### src/rtl/bcd6_scan_display.sv
// ---------------------------------------------------------------------------
// bcd6_scan_display
//
// Six-digit multiplexed 7-segment display driver. A LOAD strobe captures a
// 24-bit packed BCD value into a holding register. The six digits are then
// scanned onto a shared segment bus. Each digit is selected for SCAN_DIV
// cycles. The first of those cycles is a blanked dead-time cycle that
// suppresses ghosting. Optional leading-zero blanking is available.
//
// Ports
//   CLK       system clock, rising edge
//   RST_N     asynchronous active-low reset
//   LOAD      capture strobe for BCD_IN (level sensitive, sampled every edge)
//   BCD_IN    packed BCD, digit k in bits [4k+3:4k], digit 0 least significant
//   BLANK_EN  1 = blank leading zeros (digit 0 is never blanked)
//   SEG       registered segment drive, active-high, SEG[0]=a .. SEG[6]=g
//   DIG_N     registered digit select, active-low one-hot
//
// Parameters
//   SCAN_DIV  cycles per digit including the dead-time cycle (2..65535)
// ---------------------------------------------------------------------------
module bcd6_scan_display #(
    parameter int unsigned SCAN_DIV = 1000
) (
    input  logic        CLK,
    input  logic        RST_N,
    input  logic        LOAD,
    input  logic [23:0] BCD_IN,
    input  logic        BLANK_EN,
    output logic [6:0]  SEG,
    output logic [5:0]  DIG_N
);

    localparam logic [15:0] CNT_MAX = 16'(SCAN_DIV - 1);

    logic [23:0] hold;
    logic [15:0] cnt;
    logic [2:0]  idx;

    logic [3:0]  cur_digit;
    logic        upper_zero;
    logic [6:0]  seg_dec;
    logic [6:0]  seg_next;
    logic [5:0]  dig_next;

    // Holding register: recaptures on every edge LOAD is high.
    always_ff @(posedge CLK or negedge RST_N) begin
        if (!RST_N) begin
            hold <= '0;
        end else if (LOAD) begin
            hold <= BCD_IN;
        end
    end

    // Prescaler and digit index. IDX only moves when the prescaler wraps.
    always_ff @(posedge CLK or negedge RST_N) begin
        if (!RST_N) begin
            cnt <= '0;
            idx <= '0;
        end else if (cnt == CNT_MAX) begin
            cnt <= '0;
            idx <= (idx == 3'd5) ? 3'd0 : idx + 3'd1;
        end else begin
            cnt <= cnt + 16'd1;
        end
    end

    // Digit under the scan pointer, plus "this digit and everything above it
    // is zero". Invalid codes are non-zero, so a plain compare is enough.
    // Digit 0 never reports upper_zero so a value of 0 still shows "0".
    always_comb begin
        cur_digit  = 4'd0;
        upper_zero = 1'b0;
        case (idx)
            3'd0: cur_digit = hold[3:0];
            3'd1: begin cur_digit = hold[7:4];   upper_zero = (hold[23:4]  == 20'd0); end
            3'd2: begin cur_digit = hold[11:8];  upper_zero = (hold[23:8]  == 16'd0); end
            3'd3: begin cur_digit = hold[15:12]; upper_zero = (hold[23:12] == 12'd0); end
            3'd4: begin cur_digit = hold[19:16]; upper_zero = (hold[23:16] == 8'd0);  end
            3'd5: begin cur_digit = hold[23:20]; upper_zero = (hold[23:20] == 4'd0);  end
            default: begin cur_digit = 4'd0; upper_zero = 1'b0; end
        endcase
    end

    // Segment decode, bit order g..a. Codes 10..15 show a dash.
    always_comb begin
        seg_dec = 7'b1000000;
        case (cur_digit)
            4'd0: seg_dec = 7'b0111111;
            4'd1: seg_dec = 7'b0000110;
            4'd2: seg_dec = 7'b1011011;
            4'd3: seg_dec = 7'b1001111;
            4'd4: seg_dec = 7'b1100110;
            4'd5: seg_dec = 7'b1101101;
            4'd6: seg_dec = 7'b1111101;
            4'd7: seg_dec = 7'b0000111;
            4'd8: seg_dec = 7'b1111111;
            4'd9: seg_dec = 7'b1101111;
            default: seg_dec = 7'b1000000;
        endcase
    end

    // Next output word. CNT=0 is the dead-time cycle: nothing selected.
    always_comb begin
        dig_next = 6'b111111;
        seg_next = 7'b0000000;
        if (cnt != 16'd0) begin
            dig_next = ~(6'b000001 << idx);
            seg_next = (BLANK_EN && upper_zero) ? 7'b0000000 : seg_dec;
        end
    end

    always_ff @(posedge CLK or negedge RST_N) begin
        if (!RST_N) begin
            SEG   <= 7'b0000000;
            DIG_N <= 6'b111111;
        end else begin
            SEG   <= seg_next;
            DIG_N <= dig_next;
        end
    end

endmodule

### config.mk
export PLATFORM = ihp-sg13g2
export DESIGN_NAME = bcd6_scan_display
export DESIGN_NICKNAME = d
export VERILOG_FILES = /design/src/rtl/bcd6_scan_display.sv
export SDC_FILE = /design/constraint.sdc
export NUM_CORES = 1
export LEC_CHECK = 0
export BUFFER_PORTS_ARGS = -buffer_cell sg13g2_buf_1
export CAP_MARGIN = 10
export CORE_UTILIZATION = 30
export DETAILED_ROUTE_END_ITERATION = 12
export SYNTH_ARGS = -nofsm -noshare
export SYNTH_HDL_FRONTEND = slang
export SYNTH_SLANG_ARGS = --single-unit
### constraint.sdc
create_clock -name CLK -period 1.35 [get_ports CLK]
set_input_delay 0.3375 -clock CLK [delete_from_list [all_inputs] [get_ports CLK]]
set_output_delay 0.3375 -clock CLK [all_outputs]
set_load 0.05 [all_outputs]
* Word level (Yosys, flattened, before mapping) *
Memories as Yosys holds them, arrays and structs flattened.
Index checks and enable logic that the tools add are counted.

operators by class
  equality and inequality tests = 6
  shift-type cells = 1
  divide/modulo/power cells = 0
  order comparisons = 0
  add/sub/neg operators = 2
  reduce and logical (&&, ||, !) cells = 8
  muxes and demuxes = 7
  bitwise gates (word level) = 1
  multiply operators = 0

operator list
  operator                                                number
  case mux 4 bit (6 select lines)                         1
  logical NOT 20 bit                                      1
  adder 16 x 1 -> 16 bit (second input constant)          1
  equality test 16 x 10 -> 1 bit (second input constant)  1
  logical NOT 16 bit                                      1
  2-to-1 mux 16 bit                                       1
  nonzero test 16 bit                                     1
  2-to-1 mux 7 bit                                        2
  logical NOT 12 bit                                      1
  logical NOT 8 bit                                       1
  equality test 3 x 2 -> 1 bit (second input constant)    2
  equality test 3 bit (second input constant)             2
  2-to-1 mux 6 bit                                        1
  NOT 6 bit                                               1
  left shift 1 x 3 -> 6 bit (first input constant)        1
  case mux 1 bit (5 select lines)                         1
  logical NOT 4 bit                                       1
  adder 3 x 1 -> 3 bit (second input constant)            1
  equality test 3 x 1 -> 1 bit (second input constant)    1
  logical NOT 3 bit                                       1
  2-to-1 mux 3 bit                                        1
  logical AND 1 bit                                       1

word-level totals
  bits in latches = 0
  logic and storage cells = 31
  bits in writable memories = 0
  memories kept = 1
  flip-flop bits (word level) = 56
  memory bits (read-only) = 112

memory list
  memory           depth  width  read ports  clocked after memory_dff  wr ports  RTL line  text
  (no name shown)  16     7      1           0                         0         88        case (cur_digit)

* Depth between registers and ports, before layout *
Gate-level depths: netlist (run 1).

  depth after elaboration = 5
  depth in mapped cells = 9

* Worst setup path after synthesis (run 1) *
OpenSTA, ideal clock, no wires.

  path type = reg-to-reg
  from = register cnt[0]
  to = register cnt[15]
  setup time = 0.122 ns
  path buffers = 0
  arrival time = 1.121 ns
  cell stages (with the launch flop) = 7
  period minus slack after synthesis = 1.243 ns
  setup slack = 0.107 ns
  path through = dfrbpq_1 -> and3_2 -> and4_1 -> and3_2 -> and4_1 -> nand3_1 -> xnor2_1

on the way
  cells in the longest elaborated chain, start to end = 2

ends and longest elaborated chain
  what                                                                             RTL line  text
  start: declaration                                                               37        logic [15:0] cnt;
  start signal: assignment                                                         64        cnt <= cnt + 16'd1;
  adder 16 x 1 -> 16 bit / equality test 16 x 10 -> 1 bit (equally long branches)  64, 60
  2-to-1 mux 16 bit (*)                                                            60        end else if (cnt == CNT_MAX) begin

Mark *: on every way between the ends. The rest lies on a longest branch, timed or not.
A chain may end at the register's enable or synchronous reset.

* Final worst setup path (run 1) *
  from = register cnt[2]
  to = register cnt[15]

The elaborated chain is that of the path after synthesis.

==> results of run 1 <==
==> final timing paths <==
check / endpoint / startpoint / slack (ns)
max: cnt[15]$_DFF_PN0_ / cnt[2]$_DFF_PN0_ / 0.08
min: hold[23]$_DFFE_PN0P_ / BCD_IN[23] / 0.26
max reg2reg: cnt[15]$_DFF_PN0_ / cnt[2]$_DFF_PN0_ / 0.08
min reg2reg: cnt[15]$_DFF_PN0_ / cnt[15]$_DFF_PN0_ / 0.29
max in group asynchronous: DIG_N[4]$_DFF_PN1_ / RST_N / 0.62
min in group asynchronous: hold[2]$_DFFE_PN0P_ / RST_N / 0.45
==> power by group through the flow <==
stage               Clock, mW  Combinational (mW)  Sequential (mW)
floorplan                   0               0.125             2.42
global placement            0               0.265             2.39
detailed placement          0               0.269             2.38
CTS                     0.601               0.270             2.35
global route            0.657               0.297             2.36
finish                  0.577               0.269             2.35
==> cell usage after synthesis (5+ instances only) <==
cell	instances
xor2_1	6
nand2_1	15
and3_1	5
nor4_1	9
inv_1	13
nand3b_1	7
and2_1	5
nor2_1	15
a21oi_1	6
dfrbpq_1	56
buf_2	8
xnor2_1	11
nor3_1	5
o21ai_1	14
mux2_1	31
==> final cells by class <==
type	instances	area share
clock buffers	9	0.0240
inverters	13	0.0130
multi-input cells	155	0.340
flip-flops and latches	56	0.506
repair buffers	82	0.117
==> per-layer routing <==
metal   track usage  share of wire
Metal2        0.110           0.51
Metal3       0.0709           0.46
Metal5            0         0.0026
Metal4            0          0.025
==> critical path, stage by stage, from the launching register on <==
cell	delay (ns)
dfrbpq_2	0.21
and3_2	0.18
and4_1	0.21
and3_2	0.17
and4_1	0.17
nand3_1	0.10
xnor2_1	0.10
==> stage by stage <==
step | instance area [sq um] | hold slack [ns] | utilization | cells
5_1_grt | 5440 | 0.238 | 0.357 | 315
4_1_cts | 5360 | 0.244 | 0.352 | 307
6_report | 5440 | 0.260 | 0.357 | 315
3_3_place_gp | 5220 | 0.273 | 0.343 | 298
3_5_place_dp | 5220 | 0.275 | 0.343 | 298
2_1_floorplan | 4770 | 0.261 | - | 237
==> state kept, by name, summed over array words and instances (netlist names) <==
name	flops
idx	3
hold	24
cnt	16
DIG_N	6
SEG	7
==> timing repair <==
action                                  4_1_cts  5_1_grt
setup buffers                                 0        8
resized for setup                             3        8
gates cloned                                  0        0
pin swaps                                     1        2
endpoints found under the setup margin        3        9
==> logic make-up after synthesis <==
group,after synthesis,synth area share
and+or+nand+nor,79,0.156
DFF,56,0.575
muxes,31,0.118
AOI/OAI and AO/OA,28,0.0597
buffers and inverters,26,0.0392
xor gates and xnor gates,17,0.0517
==> results.ini, run 1 <==
[synth]
synth_area_leader_cell=dfrbpq_1
yosysTopAreaCellShare=0.575
syn_inst=237
synth-seq-cells=56
ys_seq_area_frac=0.575
synth_nets=265
yosys_most_used_dff=dfrbpq_1
synthTopCellsByArea=dfrbpq_1 58%, mux2_1 12%, xnor2_1 3.3%
syn_area_per_cell_sq_um=20.1
ys_types=26
synth_warnings=1
netlist_area_sq_mm=0.00477

[global_route]
grt-ovfl-total=0
gr-usage-all-layers=0.0441
grt_pass1_wl_mm=12.9
antenna_found_initial=0
grt_max_degree=9
grt_pass1_vias=2018

[power]
power.total_mw=3.20
switching_power_mw=0.523
leakage_nw=634
pwr-share-comb=0.084
seqPwrFrac=0.736
clock_power_share=0.180
power_density_mw_per_mm2=589
ir_drop_mv=6.48
switching_share=0.163
p_int_mw=2.68

[clock_network]
root_buffer=buf_4
cts_made_buffers=9
holdBufCountCts=0
cts_max_path_buffers=2
htree_levels=3
clkTransAtPathRegs_ns=0.05
cts_tree=built
clk_latency_ns=0.24
cts_sinks=56

[route]
wl_metal3_mm=3.73
wl_metal4_um=207
vias=1914
wl_mm=8.15
viasPerCell=6.08
final_antenna_net_count=0
dr.pass1.iters=5
drtIter0Drc=91
drc_errors=0
drt-wirelength-per-cell_um=25.9
wl_metal2_mm=4.19

[finish]
mostFrequentLayoutCell=buf_1
area_growth_syn_to_layout_pct=14.0
layout-drive-gt1-share=0.0984
nets=345
register_area_sq_mm=0.00275
multi_input_area_sq_mm=0.00185
final_cell_mix=69 x buf_1, 52 x dfrbpq_1, 31 x mux2_1
diodes=0
final.fill_count=980

[setup_path]
cp-start-kind=register
required_ns=1.47
critical_path_class=reg -> reg
r2r_cells=6
cp_max_fo=5
crit_arrival_ns=1.38
crit_path_end_kind=register

[floorplanning]
num_rows=32
io-pin-count=41
core_area_sq_mm=0.0152
die_w_um=161
well_tap_count=0
dieArea_sq_mm=0.0260
die_h_um=161
initial_core_util=0.314

[min_path]
holdPathStages=3
hp-class=in -> reg

[sta]
finClkSkew_ns=0.00608
finalMaxSlewViolations=0
drv_fanout=0
worst_slew_pin_slew_ns=0.241
finalSetupViolations=0
fin_tns_setup_ns=0
post-route-period-util=0.937
fin_ws_ns=0.0849
maxSlewHeadroom=0.904
max_freq_ghz=0.790
finalHoldViolCount=0
finalCriticalPeriod_ns=1.27

[flow_run]
drv_cap=0

[status]
outcome=completed

[place]
hpwl_mm=6.41
io_buffers=40
pre_cts_ws_ns=-0.0149
globalplace.congestion=0.481

Power figures use the tool's default switching activity.
==> run 2, diff against run 1 <==
--- a/config.mk
+++ b/config.mk
@@ -9,6 +9,7 @@
 export CAP_MARGIN = 10
 export CORE_UTILIZATION = 30
 export DETAILED_ROUTE_END_ITERATION = 12
+export PLACE_DENSITY = 0.45
 export SYNTH_ARGS = -nofsm -noshare
 export SYNTH_HDL_FRONTEND = slang
 export SYNTH_SLANG_ARGS = --single-unit
==> results.ini, run 2 (synthesized netlist as in run 1, its figures left out) <==
[global_route]
grt_pass1_vias=2149  ; +6.5%
grt_max_degree=9  ; unchanged
antenna_found_initial=0  ; unchanged
grt-ovfl-total=0  ; unchanged
grt_pass1_wl_mm=13.3  ; +2.8%
gr-usage-all-layers=0.0456  ; +0.00152

[clock_network]
holdBufCountCts=0  ; unchanged
clkTransAtPathRegs_ns=0.05  ; about the same
cts_tree=built
root_buffer=buf_4
cts_made_buffers=9  ; unchanged
htree_levels=3  ; unchanged
cts_max_path_buffers=2  ; unchanged
clk_latency_ns=0.24  ; about the same
cts_sinks=56  ; unchanged

[route]
wl_mm=8.18  ; +0.40%
vias=1904  ; -0.52%
drt-wirelength-per-cell_um=26.5  ; +2.4%
viasPerCell=6.16  ; +1.4%
final_antenna_net_count=0  ; unchanged
drtIter0Drc=88  ; -3.3%
dr.pass1.iters=4  ; -1
drc_errors=0  ; unchanged

[setup_path]
cp-start-kind=register
cp_max_fo=8  ; +3
critical_path_class=reg -> reg
r2r_cells=7  ; +1
required_ns=1.45  ; -0.02 ns
crit_path_end_kind=register
crit_path_start=idx[2]$_DFFE_PN0P_
crit_arrival_ns=1.33  ; -0.05 ns
r2r_start=idx[2]$_DFFE_PN0P_

[finish]
mostFrequentLayoutCell=buf_1
area_growth_syn_to_layout_pct=13.7
diodes=0  ; unchanged
fin_util=0.357  ; -0.000835
layout-drive-gt1-share=0.0939  ; -0.00456
regMostFlops=hold
nets=339  ; -1.7%
final_cell_mix=65 x buf_1, 51 x dfrbpq_1, 31 x mux2_1
largest_reg_flops=24  ; unchanged
top_regs=hold x24, cnt x16, SEG x7

[sta]
fin_ws_ns=0.122  ; +0.0369 ns
max_freq_ghz=0.814  ; +3.0%
finClkSkew_ns=0.00536  ; -0.000715 ns
finalHoldViolCount=0  ; unchanged
fin_tns_setup_ns=0  ; unchanged
rsz0062_at_grt=no
finalSetupViolations=0  ; unchanged
post-route-period-util=0.910  ; -0.0274
maxSlewHeadroom=0.893  ; -0.0104
finalCriticalPeriod_ns=1.23  ; -0.0369 ns
worst_slew_pin_slew_ns=0.267  ; +0.0262 ns
finalMaxSlewViolations=0  ; unchanged
drv_fanout=0  ; unchanged

[floorplanning]
core_area_sq_mm=0.0152  ; unchanged
io-pin-count=41  ; unchanged
die_h_um=161  ; unchanged
initial_core_util=0.314  ; unchanged
num_rows=32  ; unchanged
well_tap_count=0  ; unchanged
die_w_um=161  ; unchanged
dieArea_sq_mm=0.0260  ; unchanged

[place]
hpwl_mm=6.50  ; +1.4%
io_buffers=40  ; unchanged
pre_cts_ws_ns=0.0557  ; +0.0706 ns
globalplace.congestion=0.493  ; +2.6%

[flow_run]
drv_cap=0  ; unchanged

[min_path]
hp-class=in -> reg
holdPathStages=3  ; unchanged
hp-start=BCD_IN[20]

[power]
power.total_mw=3.21  ; +0.42%
ir_drop_mv=7.80  ; +20%
power_density_mw_per_mm2=592  ; +0.65%
leakage_nw=633  ; -0.18%

[status]
outcome=completed

==> run 2: changes by cell type in the layout (fill, tap and decap cells not counted), sizes merged <==
cell  delta
buf      -6
==> run 2: what timing repair did <==
item                                    CTS  global route
endpoints found under the hold margin     0             0
gates resized for setup                   0             9
setup buffers                             0             2
endpoints found under the setup margin    0            11
==> run 2: final cells by class <==
class                   instances  area [sq um]
fillers                       986          9790
flip-flops and latches         56          2750
multi-input cells             155          1850
repair buffers                 76           626
clock buffers                   9           131
inverters                      13          70.8
==> run 2: power breakdown <==
| group | switching (mW) | internal, mW |
|---|---|---|
| Combinational | 0.156 | 0.117 |
| Clock | 0.339 | 0.246 |
| Sequential | 0.0390 | 2.32 |
==> run 2: worst paths after layout <==
kind | endpoint | slack (ns)
setup / recovery | SEG[3]$_DFF_PN0_ | 0.12
hold / removal | hold[20]$_DFFE_PN0P_ | 0.26
setup reg to reg | SEG[3]$_DFF_PN0_ | 0.12
hold reg to reg | cnt[15]$_DFF_PN0_ | 0.29
max in group asynchronous | cnt[6]$_DFF_PN0_ | 0.63
min in group asynchronous | hold[4]$_DFFE_PN0P_ | 0.42
==> run 2: layer usage <==
metal,global-route usage,up-vias,wire [um]
Metal1,-,1014,-
Metal2,0.104,863,3890
Metal3,0.0808,24,4200
Metal4,0,3,89
Metal5,0,-,4
==> run 2: per-stage QoR <==
| step | cells | hold WS, ns | cell area (sq um) |
|---|---|---|---|
| after floorplan | 237 | 0.261 | 4770 |
| after global placement | 298 | 0.277 | 5260 |
| after detailed placement | 298 | 0.277 | 5260 |
| after CTS | 307 | 0.249 | 5390 |
| after global routing | 309 | 0.250 | 5430 |
| final | 309 | 0.260 | 5430 |
==> run 2: critical path: stages (launching register included) <==
cell and delay (ns):
dfrbpq_2 0.22, buf_2 0.13, mux2_1 0.18, a22oi_1 0.10, a21o_2 0.17, and2_1 0.14, o21ai_1 0.07, a221oi_1 0.08
==> run 3, diff against run 2 <==
--- a/config.mk
+++ b/config.mk
@@ -10,6 +10,8 @@
 export CORE_UTILIZATION = 30
 export DETAILED_ROUTE_END_ITERATION = 12
 export PLACE_DENSITY = 0.45
+export REMOVE_ABC_BUFFERS = 1
+export SKIP_CTS_REPAIR_TIMING = 1
 export SYNTH_ARGS = -nofsm -noshare
 export SYNTH_HDL_FRONTEND = slang
 export SYNTH_SLANG_ARGS = --single-unit
==> results.ini, run 3 (synthesized netlist as in run 1, its figures left out) <==
[sta]
fin_tns_setup_ns=0  ; unchanged
max_freq_ghz=0.799  ; -1.9%
maxSlewHeadroom=0.882  ; -0.0119
finalHoldViolCount=0  ; unchanged
fin_ws_ns=0.0978  ; -0.0241 ns
finClkSkew_ns=0.00519  ; -0.000177 ns
finalCriticalPeriod_ns=1.25  ; +0.0241 ns
rsz0062_at_grt=no
post-route-period-util=0.928  ; +0.0179
finalSetupViolations=0  ; unchanged
finalMaxSlewViolations=0  ; unchanged
worst_slew_pin_slew_ns=0.297  ; +0.0298 ns
drv_fanout=0  ; unchanged

[place]
io_buffers=40  ; unchanged
globalplace.congestion=0.481  ; -2.5%
pre_cts_ws_ns=0.0499  ; -0.00585 ns
hpwl_mm=6.43  ; -0.99%

[setup_path]
crit_arrival_ns=1.38  ; +0.05 ns
critPathBufInv=0  ; -1
path_cells=and3_2 -> and4_1 -> and3_2 -> and4_1 -> nand3_1 -> xnor2_1
cp_slowest_stage_delay_ns=0.21  ; about the same
crit_path_end_kind=register
critical_path_class=reg -> reg
required_ns=1.48  ; +0.03 ns
cpLargestDelayFamily=simple AND/OR/NAND/NOR gates
slowest_stage=dfrbpq_2
cp_max_fo=5  ; -3
cp-start-kind=register

[global_route]
grt_pass1_wl_mm=13.5  ; +1.6%
grt_pass1_vias=2166  ; +0.79%
grt-ovfl-total=0  ; unchanged
grt_max_degree=9  ; unchanged
antenna_found_initial=0  ; unchanged
gr-usage-all-layers=0.0465  ; +0.000913

[power]
leakage_nw=631  ; -0.22%
pwr-share-comb=0.085  ; about the same
power.total_mw=3.21  ; -0.17%
seqPwrFrac=0.734  ; about the same
p_int_mw=2.68  ; about the same
switching_power_mw=0.527  ; -1.4%
power_density_mw_per_mm2=592  ; -0.14%
clock_power_share=0.180  ; -0.002
switching_share=0.164  ; -0.00201
ir_drop_mv=4.10  ; -47%

[finish]
layout-drive-gt1-share=0.0968  ; +0.00292
final_cell_mix=63 x buf_1, 52 x dfrbpq_1, 31 x mux2_1
final.fill_count=995  ; +0.91%
largest_reg_flops=24  ; unchanged
area_growth_syn_to_layout_pct=13.7  ; about the same
diodes=0  ; unchanged
nets=340  ; +0.29%
fin_util=0.357  ; about the same
regMostFlops=hold
top_regs=hold x24, cnt x16, SEG x7
mostFrequentLayoutCell=buf_1

[clock_network]
cts_sinks=56  ; unchanged
root_buffer=buf_4
clkTransAtPathRegs_ns=0.05  ; about the same
clk_latency_ns=0.24  ; about the same
cts_tree=built
cts_max_path_buffers=2  ; unchanged
cts_made_buffers=9  ; unchanged
htree_levels=3  ; unchanged

[floorplanning]
well_tap_count=0  ; unchanged
core_area_sq_mm=0.0152  ; unchanged
die_h_um=161  ; unchanged
io-pin-count=41  ; unchanged
initial_core_util=0.314  ; unchanged
dieArea_sq_mm=0.0260  ; unchanged
num_rows=32  ; unchanged
die_w_um=161  ; unchanged

[route]
final_antenna_net_count=0  ; unchanged
wl_mm=8.15  ; -0.37%
drc_errors=0  ; unchanged
dr.pass1.iters=4  ; unchanged
vias=1845  ; -3.1%
drtIter0Drc=96  ; +9.1%
drt-wirelength-per-cell_um=26.3  ; -0.69%
viasPerCell=5.95  ; -3.4%

[min_path]
hp-class=in -> reg

[flow_run]
drv_cap=0  ; unchanged

[status]
outcome=completed

-- run 3: worst min-delay path: stages --
cell and delay (ns):
buf_1 0.05, nand2_1 0.04, o21ai_1 0.04
-- run 3: worst paths after layout --
path / startpoint / endpoint / slack (ns) / depth (start not counted)
max reg2reg: cnt[2]$_DFF_PN0_ / cnt[15]$_DFF_PN0_ / 0.1 / 6
max: cnt[2]$_DFF_PN0_ / cnt[15]$_DFF_PN0_ / 0.1 / 6
min reg2reg: cnt[15]$_DFF_PN0_ / cnt[15]$_DFF_PN0_ / 0.28 / 1
max in group asynchronous: RST_N / DIG_N[1]$_DFF_PN1_ / 0.66 / 3
min: BCD_IN[23] / hold[23]$_DFFE_PN0P_ / 0.25 / 3
min in group asynchronous: RST_N / cnt[4]$_DFF_PN0_ / 0.39 / 2
-- run 3: final cells by class --
class                   count  area, sq um  share of cell area
clock buffers               9          131              0.0241
inverters                  13         70.8              0.0130
repair buffers             77          630               0.116
flip-flops and latches     56         2750               0.507
multi-input cells         155         1840               0.340
-- run 3: power groups by stage --
stage | clock (mW) | combinational, mW | sequential [mW]
floorplan | 0 | 0.112 | 2.42
global placement | 0 | 0.277 | 2.39
detailed placement | 0 | 0.276 | 2.39
CTS | 0.616 | 0.277 | 2.36
global route | 0.667 | 0.303 | 2.36
finish | 0.579 | 0.274 | 2.36
-- run 3: metrics by stage --
step                instances  hold WS [ns]  instance area, sq um
global placement          300         0.278                  5270
floorplan                 224         0.261                  4650
finish                    310         0.252                  5420
global route              310         0.227                  5420
CTS                       309         0.236                  5400
detailed placement        300         0.277                  5270
-- run 3: layer usage --
layer	track usage	vias up	wire [um]
Metal1	-	1012	-
Metal2	0.110	818	4030
Metal3	0.0794	15	4040
Metal4	0	0	83
Metal5	0	-	0
